This design was run with modified .lib files in place of the original ASAP7 PDK's. Gate delays, capacitances and power were changed (see the excerpt below), so these are not the results of the original ASAP7. The PDK's .lef, .gds and wire RC files are unchanged.

**src/rtl/mips_pkg.sv**
```systemverilog
// Shared MIPS encoding constants: request op codes, primary opcodes and
// R-format funct values. The control decoder imports the same package.
package mips_pkg;

  typedef enum logic [3:0] {
    INS_ADD  = 4'd0,
    INS_SUB  = 4'd1,
    INS_AND  = 4'd2,
    INS_OR   = 4'd3,
    INS_LW   = 4'd4,
    INS_SW   = 4'd5,
    INS_ADDI = 4'd6,
    INS_ANDI = 4'd7,
    INS_BEQ  = 4'd8
  } instr_op_e;

  localparam logic [5:0] OP_RTYPE = 6'b000000;
  localparam logic [5:0] OP_LW    = 6'b100011;
  localparam logic [5:0] OP_SW    = 6'b101011;
  localparam logic [5:0] OP_ADDI  = 6'b001000;
  localparam logic [5:0] OP_ANDI  = 6'b001100;
  localparam logic [5:0] OP_BEQ   = 6'b000100;

  localparam logic [5:0] FN_ADD = 6'b100000;
  localparam logic [5:0] FN_SUB = 6'b100010;
  localparam logic [5:0] FN_AND = 6'b100100;
  localparam logic [5:0] FN_OR  = 6'b100101;

  typedef enum logic [1:0] {
    ST_IDLE,
    ST_LOAD,
    ST_RUN
  } ldr_state_e;

endpackage

```
**src/rtl/mips_instr_encode.sv**
```systemverilog
// Combinational encoder: symbolic op plus register/immediate fields to a
// 32-bit MIPS word. Ops outside the supported subset flag illegal.
module mips_instr_encode
  import mips_pkg::*;
(
  input  logic [3:0]  op_i,
  input  logic [4:0]  rs_i,
  input  logic [4:0]  rt_i,
  input  logic [4:0]  rd_i,
  input  logic [15:0] imm_i,
  output logic [31:0] word_o,
  output logic        illegal_o
);

  // Select R- or I-format layout from the op.
  always_comb begin
    word_o    = '0;
    illegal_o = 1'b0;
    case (op_i)
      INS_ADD:  word_o = {OP_RTYPE, rs_i, rt_i, rd_i, 5'b0, FN_ADD};
      INS_SUB:  word_o = {OP_RTYPE, rs_i, rt_i, rd_i, 5'b0, FN_SUB};
      INS_AND:  word_o = {OP_RTYPE, rs_i, rt_i, rd_i, 5'b0, FN_AND};
      INS_OR:   word_o = {OP_RTYPE, rs_i, rt_i, rd_i, 5'b0, FN_OR};
      INS_LW:   word_o = {OP_LW,   rs_i, rt_i, imm_i};
      INS_SW:   word_o = {OP_SW,   rs_i, rt_i, imm_i};
      INS_ADDI: word_o = {OP_ADDI, rs_i, rt_i, imm_i};
      INS_ANDI: word_o = {OP_ANDI, rs_i, rt_i, imm_i};
      INS_BEQ:  word_o = {OP_BEQ,  rs_i, rt_i, imm_i};
      default:  illegal_o = 1'b1;
    endcase
  end

endmodule

```
**src/rtl/mips_program_loader.sv**
```systemverilog
// Program loader: accepts symbolic instruction requests, writes encoded words
// to consecutive instruction-memory addresses and holds the core in reset
// until the load is finished.
module mips_program_loader
  import mips_pkg::*;
#(
  parameter int DEPTH  = 256,
  parameter int ADDR_W = $clog2(DEPTH)
) (
  input  logic              clk,
  input  logic              rst_n,
  input  logic              start,
  input  logic              finish,
  input  logic              in_valid,
  output logic              in_ready,
  input  logic [3:0]        in_op,
  input  logic [4:0]        in_rs,
  input  logic [4:0]        in_rt,
  input  logic [4:0]        in_rd,
  input  logic [15:0]       in_imm,
  output logic              imem_we,
  output logic [ADDR_W-1:0] imem_addr,
  output logic [31:0]       imem_wdata,
  output logic              cpu_rst_n,
  output logic [ADDR_W:0]   prog_len,
  output logic              err_illegal
);

  localparam logic [ADDR_W:0] LEN_FULL = DEPTH[ADDR_W:0];
  localparam logic [ADDR_W:0] LEN_ONE  = {{ADDR_W{1'b0}}, 1'b1};

  ldr_state_e        state_q, state_d;
  logic [ADDR_W:0]   len_q, len_d;
  logic              err_q, err_d;
  logic              we_q, we_d;
  logic [ADDR_W-1:0] addr_q, addr_d;
  logic [31:0]       wdata_q, wdata_d;
  logic              cpu_q, cpu_d;

  logic [31:0] enc_word;
  logic        enc_illegal;
  logic        fire;

  mips_instr_encode u_encode (
    .op_i      (in_op),
    .rs_i      (in_rs),
    .rt_i      (in_rt),
    .rd_i      (in_rd),
    .imm_i     (in_imm),
    .word_o    (enc_word),
    .illegal_o (enc_illegal)
  );

  // prog_len doubles as the write pointer; it saturates at DEPTH.
  assign in_ready = (state_q == ST_LOAD) && (len_q < LEN_FULL);
  assign fire     = in_valid && in_ready;

  // Next state, pointer/length, sticky error and write-port registers.
  always_comb begin
    state_d = state_q;
    len_d   = len_q;
    err_d   = err_q;
    we_d    = 1'b0;
    addr_d  = addr_q;
    wdata_d = wdata_q;
    case (state_q)
      ST_IDLE: if (start) state_d = ST_LOAD;
      ST_LOAD: begin
        if (start)       state_d = ST_LOAD;
        else if (finish) state_d = ST_RUN;
      end
      ST_RUN:  if (start) state_d = ST_LOAD;
      default: state_d = ST_IDLE;
    endcase
    // start restarts the load and drops any beat accepted this cycle
    if (start) begin
      len_d = '0;
      err_d = 1'b0;
    end else if (fire) begin
      if (enc_illegal) begin
        err_d = 1'b1;
      end else begin
        we_d    = 1'b1;
        addr_d  = len_q[ADDR_W-1:0];
        wdata_d = enc_word;
        len_d   = len_q + LEN_ONE;
      end
    end
    // Core leaves reset only after a full cycle in RUN, so a write issued on
    // the LOAD->RUN edge always lands before the core runs.
    cpu_d = (state_q == ST_RUN) && (state_d == ST_RUN);
  end

  // State and output registers with synchronous active-low reset.
  always_ff @(posedge clk) begin
    if (!rst_n) begin
      state_q <= ST_IDLE;
      len_q   <= '0;
      err_q   <= 1'b0;
      we_q    <= 1'b0;
      addr_q  <= '0;
      wdata_q <= '0;
      cpu_q   <= 1'b0;
    end else begin
      state_q <= state_d;
      len_q   <= len_d;
      err_q   <= err_d;
      we_q    <= we_d;
      addr_q  <= addr_d;
      wdata_q <= wdata_d;
      cpu_q   <= cpu_d;
    end
  end

  assign imem_we     = we_q;
  assign imem_addr   = addr_q;
  assign imem_wdata  = wdata_q;
  assign cpu_rst_n   = cpu_q;
  assign prog_len    = len_q;
  assign err_illegal = err_q;

endmodule

```
**config.mk**
```make
export PLATFORM = asap7
export DESIGN_NAME = mips_program_loader
export DESIGN_NICKNAME = d
export VERILOG_FILES = /design/src/rtl/mips_pkg.sv /design/src/rtl/mips_instr_encode.sv /design/src/rtl/mips_program_loader.sv
export SDC_FILE = /design/constraint.sdc
export NUM_CORES = 1
export LEC_CHECK = 0
export CORE_MARGIN = 1
export CORE_UTILIZATION = 40
export CORNER = TC
export CTS_CLUSTER_DIAMETER = 50
export DETAILED_ROUTE_END_ITERATION = 6
export DONT_BUFFER_PORTS = 1
export PLACE_DENSITY = 0.63
export SLEW_MARGIN = 20
export SYNTH_ARGS = -nofsm -noshare
export SYNTH_HDL_FRONTEND = slang
export SYNTH_SLANG_ARGS = --single-unit
export TC_NLDM_LIB_FILES = /design/modified/asap7sc7p5t_AO_RVT_TT_nldm_211120.lib /design/modified/asap7sc7p5t_INVBUF_RVT_TT_nldm_220122.lib /design/modified/asap7sc7p5t_OA_RVT_TT_nldm_211120.lib /design/modified/asap7sc7p5t_SIMPLE_RVT_TT_nldm_211120.lib /design/modified/asap7sc7p5t_SEQ_RVT_TT_nldm_220123.lib
```
**constraint.sdc**
```tcl
# times in ps, capacitances in fF
create_clock -name clk -period 510 [get_ports clk]
set_input_delay 102 -clock clk [delete_from_list [all_inputs] [get_ports clk]]
set_output_delay 102 -clock clk [all_outputs]
set_load 10 [all_outputs]
```
**asap7_excerpts/config.mk**
```make
# Some lines of asap7/config.mk
# A value set with ?= is a default, which the design's own settings replace.
export DONT_USE_CELLS          = *x1p*_ASAP7* *xp*_ASAP7*
export DONT_USE_CELLS          += SDF* ICG*
export IO_PLACER_H             ?= M4
export IO_PLACER_V             ?= M5
export PLACE_DENSITY ?= 0.60
export MIN_ROUTING_LAYER       ?= M2
export MIN_CLK_ROUTING_LAYER   ?= M4
export MAX_ROUTING_LAYER       ?= M7
```
**asap7_excerpts/tech.lef**
```lef
# Some lines of asap7/lef/asap7_tech_1x_201209.lef
LAYER M1
  TYPE ROUTING ;
  DIRECTION VERTICAL ;
  PITCH 0.036 ;
  WIDTH 0.018 ;
END M1
LAYER M2
  TYPE ROUTING ;
  DIRECTION HORIZONTAL ;
  WIDTH 0.018 ;
  PITCH 0.045 0.036 ;
END M2
LAYER M3
  TYPE ROUTING ;
  DIRECTION VERTICAL ;
  PITCH 0.036 ;
  WIDTH 0.018 ;
END M3
LAYER M4
  TYPE ROUTING ;
  DIRECTION HORIZONTAL ;
  PITCH 0.048 ;
  WIDTH 0.024 ;
END M4
LAYER M5
  TYPE ROUTING ;
  DIRECTION VERTICAL ;
  PITCH 0.048 ;
  WIDTH 0.024 ;
END M5
LAYER M6
  TYPE ROUTING ;
  DIRECTION HORIZONTAL ;
  PITCH 0.064 ;
  WIDTH 0.032 ;
END M6
LAYER M7
  TYPE ROUTING ;
  DIRECTION VERTICAL ;
  PITCH 0.064 ;
  WIDTH 0.032 ;
  TYPE ROUTING ;
  DIRECTION VERTICAL ;
END M7
# Some lines of asap7/lef/asap7sc7p5t_28_R_1x_220121a.lef
SITE asap7sc7p5t
  CLASS CORE ;
  SIZE 0.054 BY 0.270 ;
END asap7sc7p5t
```
**asap7_excerpts/setRC.tcl**
```tcl
# Some lines of asap7/setRC.tcl
# kohm/um and fF/um, for estimates until the routed wires are extracted.
set_layer_rc -layer M2 -resistance 4.62311E-02 -capacitance 1.84542E-01
set_layer_rc -layer M3 -resistance 3.63251E-02 -capacitance 1.53955E-01
set_layer_rc -layer M4 -resistance 2.03083E-02 -capacitance 1.89434E-01
set_layer_rc -layer M5 -resistance 1.93005E-02 -capacitance 1.71593E-01
set_layer_rc -layer M6 -resistance 1.18619E-02 -capacitance 1.76146E-01
set_layer_rc -layer M7 -resistance 1.25311E-02 -capacitance 1.47030E-01
set_wire_rc -signal -resistance 3.23151E-02 -capacitance 1.73323E-01
set_wire_rc -clock -resistance 5.13971E-02 -capacitance 1.44549E-01
```
**asap7_excerpts/modified/cells.lib**
```liberty
/* Modified .lib (not the original ASAP7 values) */
/* An excerpt, not the whole library; the values are the modified ones that the flow read. Cells:
   for some kinds of gate, the type with the most total area after synthesis of the first run. It
   also covers part of the worst setup path after synthesis of the first run. Delay tables are given
   for some arcs of that path, cut to the rows and columns near its slews and loads. Of an arc's
   conditions, only those that set its delay on the path are kept. The other tables are samples, cut
   to their first index points. All files have the units and conditions of the first. Other cells,
   attributes and tables are omitted. */
/* /design/modified/asap7sc7p5t_AO_RVT_TT_nldm_211120.lib (modified) */
library (asap7sc7p5t_AO_RVT_TT_nldm_211120) {
  delay_model : table_lookup;
  capacitive_load_unit (1,ff);
  leakage_power_unit : "1pW";
  time_unit : "1ps";
  voltage_unit : "1V";
  nom_voltage : 0.7;
  lu_table_template (delay_template_7x7_x1) {
    variable_1 : input_net_transition;
    variable_2 : total_output_net_capacitance;
  }
  power_lut_template (power_template_7x7_x1) {
    variable_1 : input_transition_time;
    variable_2 : total_output_net_capacitance;
  }
  cell (AO32x1_ASAP7_75t_R) {
    area : 0.11664;
    leakage_power () {
      value : 115.38;
    }
    pin (Y) {
      direction : output;
      function : "(A1 * A2 * A3) + (B1 * B2)";
      max_capacitance : 46.08;
      internal_power () {
        related_pin : "B2";
        when : "(!A1 * !A2 * !A3 * B1)";
        rise_power (power_template_7x7_x1) {
          index_1 ("5, 10");
          index_2 ("0.72, 1.44, 2.88");
          values ( \
            "0.0688311, 0.0713275, 0.0738997", \
            "0.06714, 0.0696076, 0.0722448" \
          );
        }
      }
    }
    pin (A1) {
      direction : input;
      capacitance : 0.416991;
    }
    pin (A2) {
      direction : input;
      capacitance : 0.346004;
    }
    pin (A3) {
      direction : input;
      capacitance : 0.386221;
    }
    pin (B1) {
      direction : input;
      capacitance : 0.367732;
    }
    pin (B2) {
      direction : input;
      capacitance : 0.33294;
    }
  }
  cell (AOI21x1_ASAP7_75t_R) {
    area : 0.11664;
    pin (Y) {
      direction : output;
      function : "(!A1 * !B) + (!A2 * !B)";
      max_capacitance : 23.04;
      timing () {
        related_pin : "A2";
        timing_sense : negative_unate;
        timing_type : combinational;
        cell_rise (delay_template_7x7_x1) {
          index_1 ("10, 20, 40, 80");
          index_2 ("0.36, 0.72, 1.44");
          values ( \
            "11.4296, 13.0197, 16.2273", \
            "13.9654, 15.8103, 19.2301", \
            "17.5552, 19.7976, 23.9188", \
            "22.4498, 25.4489, 30.5943" \
          );
        }
      }
    }
    pin (A1) {
      direction : input;
      capacitance : 0.923392;
    }
    pin (A2) {
      direction : input;
      capacitance : 0.79953;
    }
    pin (B) {
      direction : input;
      capacitance : 0.941527;
    }
  }
}
/* /design/modified/asap7sc7p5t_INVBUF_RVT_TT_nldm_220122.lib (modified) */
library (asap7sc7p5t_INVBUF_RVT_TT_nldm_211120) {
  lu_table_template (delay_template_7x7_x1) {
    variable_1 : input_net_transition;
    variable_2 : total_output_net_capacitance;
  }
  power_lut_template (power_template_7x7_x1) {
    variable_1 : input_transition_time;
    variable_2 : total_output_net_capacitance;
  }
  cell (BUFx2_ASAP7_75t_R) {
    area : 0.0729;
    leakage_power () {
      value : 162.347;
    }
    pin (Y) {
      direction : output;
      function : "A";
      max_capacitance : 92.16;
      internal_power () {
        related_pin : "A";
        rise_power (power_template_7x7_x1) {
          index_1 ("5, 10");
          index_2 ("1.44, 2.88, 5.76");
          values ( \
            "0.126869, 0.132936, 0.138415", \
            "0.124208, 0.129771, 0.135976" \
          );
        }
      }
    }
    pin (A) {
      direction : input;
      capacitance : 0.577021;
    }
  }
  cell (BUFx6f_ASAP7_75t_R) {
    area : 0.1458;
    pin (Y) {
      direction : output;
      function : "A";
      max_capacitance : 184.32;
      timing () {
        related_pin : "A";
        timing_sense : positive_unate;
        timing_type : combinational;
        cell_fall (delay_template_7x7_x1) {
          index_1 ("20, 40, 80");
          index_2 ("5.76, 11.52, 23.04");
          values ( \
            "34.2792, 39.7802, 49.5702", \
            "43.2194, 48.9115, 58.7818", \
            "55.6454, 61.5751, 71.701" \
          );
        }
      }
    }
    pin (A) {
      direction : input;
      capacitance : 1.2991;
    }
  }
  cell (INVx1_ASAP7_75t_R) {
    area : 0.04374;
    leakage_power () {
      value : 46.5545;
    }
    pin (Y) {
      direction : output;
      function : "!A";
      max_capacitance : 46.08;
      timing () {
        related_pin : "A";
        timing_sense : negative_unate;
        timing_type : combinational;
        cell_rise (delay_template_7x7_x1) {
          index_1 ("5, 10");
          index_2 ("0.72, 1.44");
          values ( \
            "6.69994, 9.54601", \
            "8.43838, 11.2674" \
          );
        }
      }
    }
    pin (A) {
      direction : input;
      capacitance : 0.557935;
    }
  }
}
/* /design/modified/asap7sc7p5t_OA_RVT_TT_nldm_211120.lib (modified) */
library (asap7sc7p5t_OA_RVT_TT_nldm_211120) {
  lu_table_template (delay_template_7x7_x1) {
    variable_1 : input_net_transition;
    variable_2 : total_output_net_capacitance;
  }
  cell (OA211x2_ASAP7_75t_R) {
    area : 0.11664;
    leakage_power () {
      value : 217.071;
    }
    pin (Y) {
      direction : output;
      function : "(A1 * B * C) + (A2 * B * C)";
      max_capacitance : 92.16;
    }
    pin (A1) {
      direction : input;
      capacitance : 0.395355;
    }
    pin (A2) {
      direction : input;
      capacitance : 0.418695;
    }
    pin (B) {
      direction : input;
      capacitance : 0.318988;
    }
    pin (C) {
      direction : input;
      capacitance : 0.327608;
    }
  }
  cell (OA31x2_ASAP7_75t_R) {
    area : 0.2187;
    pin (Y) {
      direction : output;
      function : "(A1 * B1) + (A2 * B1) + (A3 * B1)";
      max_capacitance : 92.16;
      timing () {
        related_pin : "B1";
        timing_sense : positive_unate;
        timing_type : combinational;
        when : "(A1 * !A2 * !A3)";
        cell_fall (delay_template_7x7_x1) {
          index_1 ("5, 10, 20");
          index_2 ("1.44, 2.88");
          values ( \
            "35.2695, 40.7787", \
            "37.4371, 42.9426", \
            "42.4729, 47.9593" \
          );
        }
      }
    }
    pin (A1) {
      direction : input;
      capacitance : 0.714222;
    }
    pin (A2) {
      direction : input;
      capacitance : 0.717917;
    }
    pin (A3) {
      direction : input;
      capacitance : 0.861548;
    }
    pin (B1) {
      direction : input;
      capacitance : 0.406458;
    }
  }
}
/* /design/modified/asap7sc7p5t_SIMPLE_RVT_TT_nldm_211120.lib (modified) */
library (asap7sc7p5t_SIMPLE_RVT_TT_nldm_211120) {
  lu_table_template (delay_template_7x7_x1) {
    variable_1 : input_net_transition;
    variable_2 : total_output_net_capacitance;
  }
  cell (AND2x2_ASAP7_75t_R) {
    area : 0.08748;
    leakage_power () {
      value : 166.262;
    }
    pin (Y) {
      direction : output;
      function : "(A * B)";
      max_capacitance : 92.16;
      timing () {
        related_pin : "A";
        timing_sense : positive_unate;
        timing_type : combinational;
        cell_rise (delay_template_7x7_x1) {
          index_1 ("5, 10, 20");
          index_2 ("1.44, 2.88, 5.76");
          values ( \
            "18.6405, 22.0778, 28.0498", \
            "19.8025, 23.2294, 29.2244", \
            "22.017, 25.4381, 31.4177" \
          );
        }
      }
    }
    pin (A) {
      direction : input;
      capacitance : 0.362494;
    }
    pin (B) {
      direction : input;
      capacitance : 0.394741;
    }
  }
  cell (NAND2x1_ASAP7_75t_R) {
    area : 0.08748;
    leakage_power () {
      value : 72.076;
    }
    pin (Y) {
      direction : output;
      function : "(!A) + (!B)";
      max_capacitance : 46.08;
      timing () {
        related_pin : "A";
        timing_sense : negative_unate;
        timing_type : combinational;
        cell_rise (delay_template_7x7_x1) {
          index_1 ("5, 10, 20");
          index_2 ("0.72, 1.44");
          values ( \
            "14.943, 19.2115", \
            "17.4132, 21.8218", \
            "22.681, 27.0065" \
          );
        }
      }
    }
    pin (A) {
      direction : input;
      capacitance : 1.01989;
    }
    pin (B) {
      direction : input;
      capacitance : 1.02004;
    }
  }
  cell (NOR2x1_ASAP7_75t_R) {
    area : 0.08748;
    leakage_power () {
      value : 91.9103;
    }
    pin (Y) {
      direction : output;
      function : "(!A * !B)";
      max_capacitance : 46.08;
      timing () {
        related_pin : "A";
        timing_sense : negative_unate;
        timing_type : combinational;
        cell_rise (delay_template_7x7_x1) {
          index_1 ("5, 10");
          index_2 ("0.72, 1.44, 2.88");
          values ( \
            "9.4011, 12.243, 17.8417", \
            "10.9242, 13.7885, 19.4163" \
          );
        }
      }
    }
    pin (A) {
      direction : input;
      capacitance : 0.921251;
    }
    pin (B) {
      direction : input;
      capacitance : 0.935806;
    }
  }
  cell (OR3x1_ASAP7_75t_R) {
    area : 0.08748;
    leakage_power () {
      value : 122.495;
    }
    pin (Y) {
      direction : output;
      function : "(A) + (B) + (C)";
      max_capacitance : 46.08;
    }
    pin (A) {
      direction : input;
      capacitance : 0.656575;
    }
    pin (B) {
      direction : input;
      capacitance : 0.613899;
    }
    pin (C) {
      direction : input;
      capacitance : 0.614216;
    }
  }
  cell (OR4x2_ASAP7_75t_R) {
    area : 0.11664;
    pin (Y) {
      direction : output;
      function : "(A) + (B) + (C) + (D)";
      max_capacitance : 92.16;
      timing () {
        related_pin : "D";
        timing_sense : positive_unate;
        timing_type : combinational;
        cell_fall (delay_template_7x7_x1) {
          index_1 ("10, 20, 40");
          index_2 ("2.88, 5.76");
          values ( \
            "82.9464, 94.9501", \
            "85.9382, 97.9648", \
            "91.4053, 103.392" \
          );
        }
      }
    }
    pin (A) {
      direction : input;
      capacitance : 0.65962;
    }
    pin (B) {
      direction : input;
      capacitance : 0.61225;
    }
    pin (C) {
      direction : input;
      capacitance : 0.60864;
    }
    pin (D) {
      direction : input;
      capacitance : 0.627969;
    }
  }
  cell (OR5x1_ASAP7_75t_R) {
    area : 0.11664;
    pin (Y) {
      direction : output;
      function : "(A) + (B) + (C) + (D) + (E)";
      max_capacitance : 46.08;
      timing () {
        related_pin : "D";
        timing_sense : positive_unate;
        timing_type : combinational;
        cell_fall (delay_template_7x7_x1) {
          index_1 ("20, 40, 80");
          index_2 ("0.72, 1.44");
          values ( \
            "77.5118, 84.8436", \
            "83.2617, 90.6149", \
            "92.1043, 99.6481" \
          );
        }
      }
    }
    pin (A) {
      direction : input;
      capacitance : 0.573494;
    }
    pin (B) {
      direction : input;
      capacitance : 0.52133;
    }
    pin (C) {
      direction : input;
      capacitance : 0.519487;
    }
    pin (D) {
      direction : input;
      capacitance : 0.520186;
    }
    pin (E) {
      direction : input;
      capacitance : 0.561598;
    }
  }
  cell (TIELOx1_ASAP7_75t_R) {
    area : 0.04374;
    leakage_power () {
      value : 2.01982;
    }
    pin (L) {
      direction : output;
      function : "0";
    }
  }
  cell (XNOR2x2_ASAP7_75t_R) {
    area : 0.16038;
    leakage_power () {
      value : 179.768;
    }
    pin (Y) {
      direction : output;
      function : "(A * B) + (!A * !B)";
      max_capacitance : 92.16;
      timing () {
        related_pin : "A";
        timing_sense : positive_unate;
        timing_type : combinational;
        when : "B";
        cell_rise (delay_template_7x7_x1) {
          index_1 ("5, 10");
          index_2 ("1.44, 2.88");
          values ( \
            "33.7396, 39.4337", \
            "35.5185, 41.2118" \
          );
        }
      }
    }
    pin (A) {
      direction : input;
      capacitance : 0.972655;
    }
    pin (B) {
      direction : input;
      capacitance : 0.940348;
    }
  }
}
/* /design/modified/asap7sc7p5t_SEQ_RVT_TT_nldm_220123.lib (modified) */
library (asap7sc7p5t_SEQ_RVT_TT_nldm_220123) {
  lu_table_template (delay_template_7x7) {
    variable_1 : input_net_transition;
    variable_2 : total_output_net_capacitance;
  }
  power_lut_template (passive_power_template_7x1) {
    variable_1 : input_transition_time;
  }
  cell (DFFHQNx1_ASAP7_75t_R) {
    area : 0.2916;
    leakage_power () {
      value : 264.198;
    }
    pin (QN) {
      direction : output;
      function : "IQN";
      max_capacitance : 46.08;
      timing () {
        related_pin : "CLK";
        timing_sense : non_unate;
        timing_type : rising_edge;
        cell_rise (delay_template_7x7) {
          index_1 ("5, 10");
          index_2 ("0.72, 1.44, 2.88");
          values ( \
            "57.6693, 63.663, 73.4247", \
            "59.7919, 65.7923, 75.5562" \
          );
        }
      }
    }
    pin (CLK) {
      direction : input;
      capacitance : 0.455747;
      internal_power () {
        when : "(!D * !QN)";
        fall_power (passive_power_template_7x1) {
          index_1 ("5, 10");
          values ( \
            "0.573837, 0.570405" \
          );
        }
      }
    }
    pin (D) {
      direction : input;
      capacitance : 0.536469;
    }
    ff (IQN,IQNN) {
      clocked_on : "CLK";
      next_state : "!D";
    }
  }
}
```
Results with the modified .lib:
======== Word-level counts from Yosys, hierarchy flattened ========
Index checks and enable logic that the tools add are counted.
operators by class
  order comparisons ....................... 1
  eq/ne operators ......................... 11
  add/sub/neg operators ................... 1
  multiplexer cells ....................... 6
  bitwise operators ....................... 4
  reduce and logical (&&, ||, !) cells .... 12
operators by type and width
  kind                                            number
  case mux 32 bit (9 select lines)                1
  == test 4 x 3 -> 1 bit (second input constant)  4
  adder 9 x 1 -> 9 bit (second input constant)    1
  < comparator 9 bit (second input constant)      1
  OR reduction 9 bit                              1
  == test 4 x 2 -> 1 bit (second input constant)  2
  2-to-1 mux 2 bit                                3
  == test 2 bit (second input constant)           2
  == test 4 x 1 -> 1 bit (second input constant)  1
  == test 4 bit (second input constant)           1
  zero test 4 bit                                 1
  NOT 1 bit                                       4
  case mux 2 bit (2 select lines)                 1
  AND reduction 2 bit                             2
  OR reduction 2 bit                              2
  logical AND 1 bit                               3
  AND reduction 3 bit                             1
  OR reduction 3 bit                              1
  == test 2 x 1 -> 1 bit (second input constant)  1
  zero test 2 bit                                 1
  2-to-1 mux 1 bit                                1
storage, ports and cells
  output and inout port bits .............. 53
  bits of input ports ..................... 40
  word-level logic and storage cells ...... 42
  register bits after elaboration ......... 54

======== Logic depth before layout (Yosys ltp) ========
Gate-level depths: netlist of the first run.
  depth after elaboration ................. 5
  gate-level depth with buffers ........... 6
  mapped depth without buffers ............ 4

======== Modules after synthesis ========
From an unflattened synthesis of the first run, not the netlist that was laid out.
unflattened totals
  cells, all modules ...................... 365
  area, all modules ....................... 45.854 µm²
by module, submodules not included
  module               area an instance (µm²)  sequential area each (µm²)  cells each  instances
  mips_program_loader  39.381                  15.746                      298         1
  mips_instr_encode    6.474                   0.000                       67          1

======== Worst setup path before layout of the first run ========
OpenSTA, ideal clock, no wires.
  path type ............................... in2reg
  from .................................... in in_op[3]
  to ...................................... reg len_q[8], in the netlist prog_len[8]
  setup time .............................. 26.6 ps
  required time ........................... 483.4 ps
  path buffers ............................ 1
  cell stages on the path ................. 5
  slack ................................... 107.2 ps
  arrival time ............................ 376.2 ps
  cells stage by stage .................... OA31x2 -> OR4x2 -> BUFx6f -> OR5x1 -> AOI21x1
on the way
  word-level cells in the longest chain between the ends .. 3
  elaborated cells on any way between the ends .. 11
  those cells by class .................... eq/ne (8); reduce/logical (3)
ends and longest elaborated chain
  element                                         RTL line                    text
  start: declaration                              mips_program_loader.sv:16   input logic [3:0] in_op,
  == test 4 x 1 -> 1 bit (tied with other cells)  mips_instr_encode.sv:19     case (op_i)
  OR reduction 9 bit (no line) (*)                n/a
  AND reduction 2 bit (no line) (*)               n/a
  end signal: assignment                          mips_program_loader.sv:106  len_q <= len_d;
  end: declaration                                mips_program_loader.sv:33   logic [ADDR_W:0] len_q, len_d;
Every way passes the cells marked *; elsewhere a longest branch is shown, timed or not.
A chain may end at the register's enable or synchronous reset.

======== Worst setup path in the final report of the first run ========
  from .................................... reg len_q[8], in the netlist prog_len[8]
  to ...................................... reg wdata_q[25], in the netlist imem_wdata[25]
on the way
  word-level cells in the longest chain between the ends .. 4
ends and longest elaborated chain
  element                        RTL line                    text
  < comparator 9 bit             mips_program_loader.sv:55   assign in_ready = (state_q == ST_LOAD) && (len_q < LEN_FULL);
  logical AND 1 bit              mips_program_loader.sv:55
  logical AND 1 bit              mips_program_loader.sv:56   assign fire = in_valid && in_ready;
  AND reduction 3 bit (no line)  n/a
  end signal: assignment         mips_program_loader.sv:110  wdata_q <= wdata_d;
  end: declaration               mips_program_loader.sv:37   logic [31:0] wdata_q, wdata_d;
Every way passes these cells.

======== Cells and area after synthesis of the first run, for the excerpt's cell types ========
cells by type
  library cell     number  area (µm²)
  DFFHQNx1         51      14.872
  BUFx2            52      3.791
  AO32x1           25      2.916
  INVx1            57      2.493
  AND2x2           15      1.312
  OA211x2          11      1.283
  NAND2x1          13      1.137
  OR3x1            7       0.612
  AOI21x1          5       0.583
  OA31x2           2       0.437
  BUFx6f           2       0.292
  OR5x1            2       0.233
  NOR2x1           2       0.175
  XNOR2x2          1       0.160
  OR4x2            1       0.117
  TIELOx1          1       0.044
  other types (9)  48      4.826
  total            295     35.284

======== Slew, load and delay along the worst setup path after synthesis of the first run ========
OpenSTA, ideal clock, no wires.
launch
  path type ............................... in2reg
  arrival at the input port ............... 102.0 ps
arc by arc
  library cell  arc    edge in and out  slew at the input (ps)  load (fF)  arc delay (ps)  arrival at the output (ps)
  OA31x2        B1->Y  fall->fall       0.0                     1.66       34.0            136.0
  OR4x2         D->Y   fall->fall       18.8                    5.46       96.3            232.3
  BUFx6f        A->Y   fall->fall       51.6                    7.70       48.8            281.1
  OR5x1         D->Y   fall->fall       21.8                    0.80       78.8            359.9
  AOI21x1       A2->Y  fall->rise       27.7                    0.54       16.3            376.2
at the end point
  arrival time ............................ 376.2 ps
  required time ........................... 483.4 ps
  slack ................................... 107.2 ps

Results with the modified .lib:
==> impl_results.md, run 1 <==
* Worst r2r src: prog_len[8]$_SDFFE_PP0P_
* Final layout net count at 306
* Hold EP: imem_wdata[3]$_SDFFE_PN0P_
* Vias per Instance at 6.65
* Final setup TNS at 0 ps
* Total CTS buffers at 5
* I/O pin total at 93
* Area grow syn2layout at 0.0402%
* Mapped Avg Cell Area at about 0.12 sq um
* Global-route wire length before repair at between 900 and 1000 microns
* Clk slew on worst S/H paths at 69 ps
* Period utilization at 81.0%
* Number of global-route vias before repair at 2066
* Int Power at roughly 140 uW
* Worst setup path category: reg -> reg
* DRC Markers at 0
* Vias after detailed routing at ~2200
* Distinct cell type count after synthesis at 25
* Max-slew violations at 0
* Post-Syn Nets at 335
* Leakage power at 0.0321 uW
* Register area share after synthesis at 42.1%
* Setup crit start kind: flop
* Reg2reg path depth at 4
* Gp weighted congestion at 0.533
* Diode count at 0
* Site Rows at 34
* Core box area at 85.8 sq um
* Sequential cell area at 14.9 sq um
* Mapped Area at 35.3 sq um
* Die area at 130 sq um
* Post-layout util at 41.2%
* Layout cell share with drive strength beyond 1 at about a quarter
* # setup viols final at 0
* CP endpoint kind: flop
* Root Buffer: BUFx2
* RSZ-0062 raised after global routing: false
* Post-DRT Antenna Nets at 0
* Post-CTS sizing at 0
* NetSw at 50.7 uW
* Tot Pwr at 195 uW
* Worst path required time at ~580 ps
* Syn. warnings at 1
* Post-Route WL at 655 microns
* Fmax achieved at 2420 MHz
* Fin. Hold Viols at 0
* Commonest non-fill, non-tap cell in the layout: INVx1
* CTS tree: done
* Max-cap violations at 0
* Worst Path Max Fanout at 26
* Drt pass-1 iters at 2
* Largest net degree at the start of global routing at 32
* M2 wire length at 244 microns
* Placed Area at ~33 sq um
* HP Start: in_imm[3]
* Run status: completed
* Reg2reg end: imem_wdata[25]$_SDFFE_PN0P_
* R2r setup slk at 97 ps
* #FFs+latches synth at 51
* Die width at 11.4 microns
* Chip height at 11.4 microns
* Fin area at approximately 35 sq um
* Hold Crit Class: in -> reg
* Slew @ Worst Pin at 146 ps
* Iteration-0 DRC Markers at 90
* Pwr per Cell Area at 5530 nW/um^2
* Starting Density at 41.1%
* Hold Path Stages at 1
* Clock Path Buffers at 2
* Multi-input gate area at 13.5 sq um
* Worst-skew pair later-pin latency at about 87 ps
* Final min period at 413 ps
* Sequential Power Share at 61.9%
* Port bufs at 0
* Cells after Synth at 295
* Detail Placement HPWL at 483 microns
* Ys async rst share at 0%
* Drt wl/cell at around 2.0 microns
* Clock share of power at 27.9%
* Sw frac at around a quarter
* M3 Wirelength at 279 microns
* GRT Total Usage at 6.11%
* Slew margin rel. at 54.3%
* Worst setup margin at between 90 and 100 ps
* Top FF cell, synth: DFFHQNx1
* Grt total ovfl at 0
* Dpl ws at 71.9 ps
* Setup Skew at between 9 and 10 ps
* Logic pwr share at between 10% and 20%
* Most frequent cells in the layout: 57 x INVx1, 51 x DFFHQNx1, 25 x AO32x1
* M4 WL at 90 microns
* Clk sinks at 51
* VDD IR-drop max at 1.32 mV
* FILL cells at approximately 440
* Depth of the CTS H-tree at 2
* Worst EP arrival at approximately 480 ps
## metrics by stage
step,cells,hold slack (ps)
5_1_grt,335,0.272
6_report,335,6.23
3_5_place_dp,309,69.9
2_1_floorplan,295,66.0
3_3_place_gp,309,70.7
4_1_cts,319,0.396
## power by group through the flow
stage / combinational [uW] / clock [uW] / sequential [uW]
after CTS: 18.4 / 56.2 / 121
after detailed placement: 18.1 / 0 / 126
after global placement: 18.1 / 0 / 126
after global routing: 20.8 / 59.4 / 121
after floorplan: 19.3 / 0 / 126
final: 19.8 / 54.5 / 121
## what timing repair did
item,4_1_cts,5_1_grt
hold endpoints to repair,2,16
hold buffers,2,16
setup buffers,0,0
## critical path: stages, from the launching register on
cell	delay [ps]
DFFHQNx1	97
NAND2x1	26
OR4x2	123
NOR2x1	91
AO32x1	54
## sequential cells by signal (all words and copies together) (netlist names)
name	count
cpu_rst_n	1
err_illegal	1
imem_addr	8
imem_wdata	29
imem_we	1
prog_len	9
state_q	2
## Yosys cell counts, types with 5 or more instances
master	count	area share, %
AND2x2	15	3.7
AND3x1	11	2.7
AO21x1	9	2.2
AO22x1	6	2.2
AO32x1	25	8.3
AOI21x1	5	1.7
BUFx2	52	11
DFFHQNx1	51	42
INVx1	57	7.1
NAND2x1	13	3.2
OA211x2	11	3.6
OAI21x1	8	2.6
OR2x2	5	1.2
OR3x1	7	1.7
## final cells by class
class,instances,area share [%]
tie,1,0.124
sequential,51,42.1
multi-input combinational,129,38.3
timing repair buffer,21,4.46
inverter,57,7.06
tap,68,5.62
clock inverter,1,0.248
clock buffer,7,2.02
## layer usage
metal,global-route usage [%],part of all wire (%),vias up
M1,-,-,884
M2,12.9,37,1137
M3,11.0,43,151
M4,4.31,14,56
M5,2.02,6.1,0
M6,0,0,0
M7,0,0,-
## how the worst max path moves through the flow
stage          cells after the start                      from                          end
5_1_grt                            4  prog_len[8]$_SDFFE_PP0P_  imem_wdata[25]$_SDFFE_PN0P_
3_5_place_dp                       4                  in_op[3]  imem_wdata[17]$_SDFFE_PN0P_
3_3_place_gp                       4                  in_op[3]  imem_wdata[17]$_SDFFE_PN0P_
2_1_floorplan                      5                  in_op[3]     prog_len[8]$_SDFFE_PP0P_
6_report                           4  prog_len[8]$_SDFFE_PP0P_  imem_wdata[25]$_SDFFE_PN0P_
4_1_cts                            4  prog_len[8]$_SDFFE_PP0P_  imem_wdata[25]$_SDFFE_PN0P_
## logic make-up after synthesis
group,Yosys count,synth area share (%)
AO/OA/AOI/OAI,67,22.3
XOR/XNOR,1,0.455
buffers and inverters,114,19.4
flip-flops,51,42.1
other,1,0.124
AND/OR/NAND/NOR,61,15.6
(Power assumes the default switching activity.)
==> run 2, diff against run 1 <==
PLACE_DENSITY = 0.65   (was 0.63)
clock period = 380 ps   (was 510 ps; I/O delays follow)
Results with the modified .lib:
==> run 2 against run 1 <==
  * Utilization up 2.3 points
  * Cell count up 7.5%
  * Fmax up 13%
  * Total power up 34%
  * Hold slack worse by 2.1 ps
  * Non-clock buffer count up 25
  * Setup slack worse by 81 ps
  * Die area unchanged
  * Critical path depth up 1
  * Register-to-register slack worse by 81 ps
  * Clock power up 26%
  * Largest power group unchanged
  * Highest routed layer unchanged
==> impl_results.md, run 2 (synthesized netlist as in run 1, its figures left out) <==
* RSZ-0062 raised after global routing: false
* Starting Density at 41.1%
* Clk slew on worst S/H paths at about 64 ps
* Max-cap violations at 0
* Placed Area at 33.6 sq um
* Worst-skew pair later-pin latency at around 90 ps
* Pwr per Cell Area at just over 7000 nW/um^2
* Worst setup path category: reg -> reg
* Post-DRT Antenna Nets at 0
* DRC Markers at 0
* Detail Placement HPWL at roughly 500 microns
* M3 Wirelength at 294 microns
* Sw frac at a little over a quarter
* Iteration-0 DRC Markers at 57
* Grt total ovfl at 0
* Chip height at 11.4 microns
* Max-slew violations at 0
* Worst path required time at between 400 and 500 ps
* Leakage power at 0.0349 uW
* Run status: completed
* M2 wire length at 258 microns
* Crit path from: state_q[1]$_SDFF_PN0_
* Site Rows at 34
* Clock share of power at approximately a quarter
* Area grow syn2layout at 5.54%
* Final setup TNS at 0 ps
* Clk sinks at 51
* Setup crit start kind: flop
* Post-Layout Cell Count at 360
* Post-CTS Repair Setup Buffers at 0
* Vias per Instance at between 6 and 7
* Fmax achieved at 2740 MHz
* Core box area at between 80 and 90 sq um
* Final layout net count at 331
* Diode count at 0
* Number of global-route vias before repair at 2182
* Hold Crit Class: in -> reg
* Worst r2r src: state_q[1]$_SDFF_PN0_
* Die area at roughly 130 sq um
* Final min period at 365 ps
* Clock Path Buffers at 2
* NetSw at 70.3 uW
* Root Buffer: BUFx2
* Depth of the CTS H-tree at 2
* M4 WL at 105 microns
* Largest register FFs at 29
* Port bufs at 0
* Int Power at roughly 190 uW
* Post-Route WL at 699 microns
* Fin. Hold Viols at 0
* I/O pin total at 93
* Worst EP arrival at 433 ps
* # setup viols final at 0
* Setup Skew at 8.57 ps
* Gp weighted congestion at 0.543
* Post-placement cell count at 312
* Logic pwr share at 11.9%
* Drt wl/cell at 1.94 microns
* VDD IR-drop max at 1.44 mV
* Fin area at ~37 sq um
* Worst setup margin at around 15 ps
* HP Start: in_rt[3]
* Layout cell share with drive strength beyond 1 at 30.5%
* Commonest non-fill, non-tap cell in the layout: INVx1
* Largest net degree at the start of global routing at 27
* Die width at 11.4 microns
* Sequential Power Share at about three fifths
* Most frequent cells in the layout: 58 x INVx1, 51 x DFFHQNx1, 45 x BUFx2
* Drt pass-1 iters at 3
* CTS tree: done
* CP endpoint kind: flop
* Total CTS buffers at 5
* Slew @ Worst Pin at 144 ps
* Slew margin rel. at 55.1%
* GRT Total Usage at 6.37%
* Period utilization at a little over nine tenths
* Worst Path Max Fanout at 21
* Global-route wire length before repair at 1030 microns
* Vias after detailed routing at 2364
* Dpl ws at 3.47 ps
## run 2: what timing repair did
item,CTS,global route
endpoints found under the hold margin,34,11
setup endpoints to repair,0,2
hold buffers,27,13
gates resized for setup,0,1
## run 2: worst paths after layout
kind | endpoint | slack, ps | cells after the start
max | imem_wdata[27]$_SDFFE_PN0P_ | 15 | 5
min | imem_wdata[19]$_SDFFE_PN0P_ | 4 | 2
max reg2reg | imem_wdata[27]$_SDFFE_PN0P_ | 15 | 5
min reg2reg | prog_len[3]$_SDFFE_PP0P_ | 69 | 1
## run 2: stage by stage
step	util, %	hold slack (ps)	total power [uW]
finish	43.4	4.16	262
CTS	42.2	0.670	262
floorplan	-	66.0	195
global route	43.4	0.0712	269
detailed placement	39.1	69.1	194
global placement	39.1	70.0	194
## run 2: critical path, cell delays in order, from the launching register on
cell	delay, ps
DFFHQNx1	91
INVx1	24
OR5x1	86
BUFx6f	54
OR4x1	73
AOI21x1	16
## run 2: routing by layer
metal / GRT usage [%] / share of wire, % / vias to the layer above
M1: - / - / 934
M2: 13.5 / 37 / 1204
M3: 11.8 / 42 / 172
M4: 4.41 / 15 / 54
M5: 1.59 / 5.7 / 0
M6: 0 / 0 / 0
M7: 0 / 0 / -
## run 2: area by class of cell
type                       instances  area (sq um)
fill                             444          48.5
sequential                        51          14.9
multi-input combinational        129          13.6
timing repair buffer              46          3.56
inverter                          57          2.49
tap                               68          1.98
clock buffer                       6         0.569
clock inverter                     2         0.131
tie                                1        0.0437
## run 2: power by group through the flow
stage / clock [uW] / combinational (uW) / sequential (uW)
after global routing: 74.2 / 32.5 / 162
after floorplan: 0 / 26.0 / 169
final: 68.8 / 31.1 / 162
after global placement: 0 / 24.5 / 169
after detailed placement: 0 / 24.6 / 169
after CTS: 70.6 / 29.0 / 162
==> run 3, diff against run 2 <==
clock period = 309 ps   (was 380 ps; I/O delays follow)
Results with the modified .lib:
==> run 3 against run 2 <==
  * The flow now finishes with violations (negative hold slack, negative setup slack)
  * Global-route usage up 0.47 points
  * Clock skew up 0.76 ps
  * Combinational power up 28%
  * Register-to-register slack worse by 51 ps
  * Critical path depth unchanged
  * Via count up 3.8%
  * Non-clock buffer count up 17
  * Critical path type unchanged
==> impl_results.md, run 3 (synthesized netlist as in run 1, its figures left out) <==
* Run status: complete, but fails checks
* Failing checks: negative hold slack, negative setup slack
* Area grow syn2layout at 13.3%
* Hold Crit Class: in -> reg
* Slew @ Worst Pin at 106 ps
* Clk sinks at 51
* Post-DRT Antenna Nets at 0
* Reg2reg path depth at 5
* Hold Path Stages at 1
* # setup viols final at 48
* Logic pwr share at 12.1%
* Core box area at 85.8 sq um
* Gp weighted congestion at just over 0.5
* I/O pin total at 93
* Vias per Instance at 6.51
* Port bufs at 0
* Clk slew on worst S/H paths at 66 ps
* Worst Path Max Fanout at 5
* Grt total ovfl at 0
* Worst path required time at around 380 ps
* Most frequent cells in the layout: 50 x DFFHQNx1, 46 x INVx1, 41 x BUFx2
* Cell family with most CP delay: simple AND/OR/NAND/NOR gates
* Clock Path Buffers at 2
* Setup crit start kind: flop
* Setup Skew at 9.32 ps
* Post-CTS Hold Fix Bufs at 35
* VDD IR-drop max at 2.65 mV
* Max-slew violations at 0
* Sequential Power Share at a little over 60%
* Fin area at 40.0 sq um
* Period utilization at 111%
* Slew margin rel. at 66.9%
* CP Cell Sequence: NAND2x1 -> OR4x2 -> BUFx6f -> OR3x1 -> AOI21x1
* Pwr per Cell Area at 8240 nW/um^2
* Fin. Hold Viols at 35
* Site Rows at 34
* RSZ-0062 raised after global routing: true
* FILL cells at 445
* R2r setup slk at -35 ps
* Iteration-0 DRC Markers at 48
* Worst-skew pair later-pin latency at 87 ps
* Layout cell share with drive strength beyond 1 at 38.8%
* Drt pass-1 iters at 4
* GRT Total Usage at 6.84%
* Largest net degree at the start of global routing at 32
* Tot Pwr at 330 uW
* Global-route wire length before repair at 1100 microns
* Reg2reg end: prog_len[3]$_SDFFE_PP0P_
* Crit path from: prog_len[8]$_SDFFE_PP0P_
* Die width at 11.4 microns
* HP Start: rst_n
* Total CTS buffers at 5
* Drt wl/cell at 1.92 microns
* Hold EP: imem_wdata[5]$_SDFFE_PN0P_
* Fmax achieved at 2900 MHz
* Buf+Inv Stages, Crit Path at 1
* Int Power at roughly 240 uW
* Leakage power at 0.0433 uW
* Max-cap violations at 0
* CP endpoint kind: flop
* Detail Placement HPWL at 497 microns
* Root Buffer: BUFx2
* Critical path's slowest cell: OR4x2
* Number of global-route vias before repair at 2326
* CP peak stage delay at 103 ps
* Worst setup margin at -35.5 ps
* Chip height at 11.4 microns
* Vias after detailed routing at roughly 2500
* Final min period at about 340 ps
* Worst EP arrival at 414 ps
* DRC Markers at 0
* CTS tree: done
* Worst r2r src: prog_len[8]$_SDFFE_PP0P_
* NetSw at 84.7 uW
* Largest register FFs at 29
* Placed Area at 34.7 sq um
* Die area at 130 sq um
* Clock share of power at between 20% and 30%
* Worst setup path category: reg -> reg
* Final layout net count at 348
* WHS at -38.9 ps
* Post-Route WL at 725 microns
* Starting Density at approximately two fifths
* Commonest non-fill, non-tap cell in the layout: DFFHQNx1
* Depth of the CTS H-tree at 2
* Diode count at 0
* Sw frac at 25.7%
[run 3: changes by cell type in the layout (fill, tap and decap cells not counted), sizes merged]
cell  change
BUF      +18
INV       -1
[run 3: worst reg2reg max path, stage by stage (launching register included)]
cell	delay (ps)
DFFHQNx1	84
NAND2x1	24
OR4x2	104
BUFx6f	49
OR3x1	53
AOI21x1	17
[run 3: area by class of cell]
type                    count  area [sq um]  area share [%]
inverters                  57          2.73            6.82
tie cells                   1        0.0437           0.109
clock buffers               7         0.744            1.86
flip-flops and latches     51          14.9            37.2
well taps                  68          1.98            4.96
repair buffers             63          5.80            14.5
clock inverters             1        0.0729           0.182
multi-input cells         129          13.7            34.3
[run 3: repair_timing]
action                     in CTS  in global routing
hold endpoints to repair       49                 35
resized for setup              23                 12
setup endpoints to repair      51                 58
pin swaps                      13                 10
gates cloned                    4                  0
setup buffers                   4                  2
[run 3: through the flow]
stage / setup TNS [ps] / hold WS [ps] / cells / util (%) / setup slack, ps
after floorplan: -1636 / 66.0 / 295 / - / -54.6
after global placement: -850 / 65.7 / 324 / 40.5 / -32.3
after detailed placement: -1103 / 65.7 / 324 / 40.5 / -40.0
after CTS: -1001 / -43.8 / 375 / 46.0 / -34.9
after global routing: -1553 / -43.3 / 377 / 46.6 / -49.7
final: -1046 / -38.9 / 377 / 46.6 / -35.5
[run 3: routing by layer]
layer  up-vias  global-route usage (%)  wire [microns]
M1         968                       -               -
M2        1255                    14.4             267
M3         180                    13.3             325
M4          51                    4.12              98
M5           0                    1.66              34
M6           0                       0               0
M7           -                       0               0
[run 3: worst max-delay path by stage]
stage	endpoint	slack [ps]	cells past startpoint
2_1_floorplan	prog_len[8]$_SDFFE_PP0P_	-55	5
3_3_place_gp	imem_wdata[27]$_SDFFE_PN0P_	-32	5
3_5_place_dp	imem_wdata[15]$_SDFFE_PN0P_	-40	5
4_1_cts	imem_wdata[27]$_SDFFE_PN0P_	-35	5
5_1_grt	imem_wdata[13]$_SDFFE_PN0P_	-50	5
6_report	prog_len[3]$_SDFFE_PP0P_	-35	5
[run 3: power by group through the flow]
stage / clock network [uW] / registers [uW] / logic, uW
2_1_floorplan: 0 / 208 / 32.1
3_3_place_gp: 0 / 208 / 31.4
3_5_place_dp: 0 / 208 / 31.6
4_1_cts: 93.2 / 199 / 39.3
5_1_grt: 98.5 / 199 / 41.7
6_report: 90.7 / 199 / 39.8
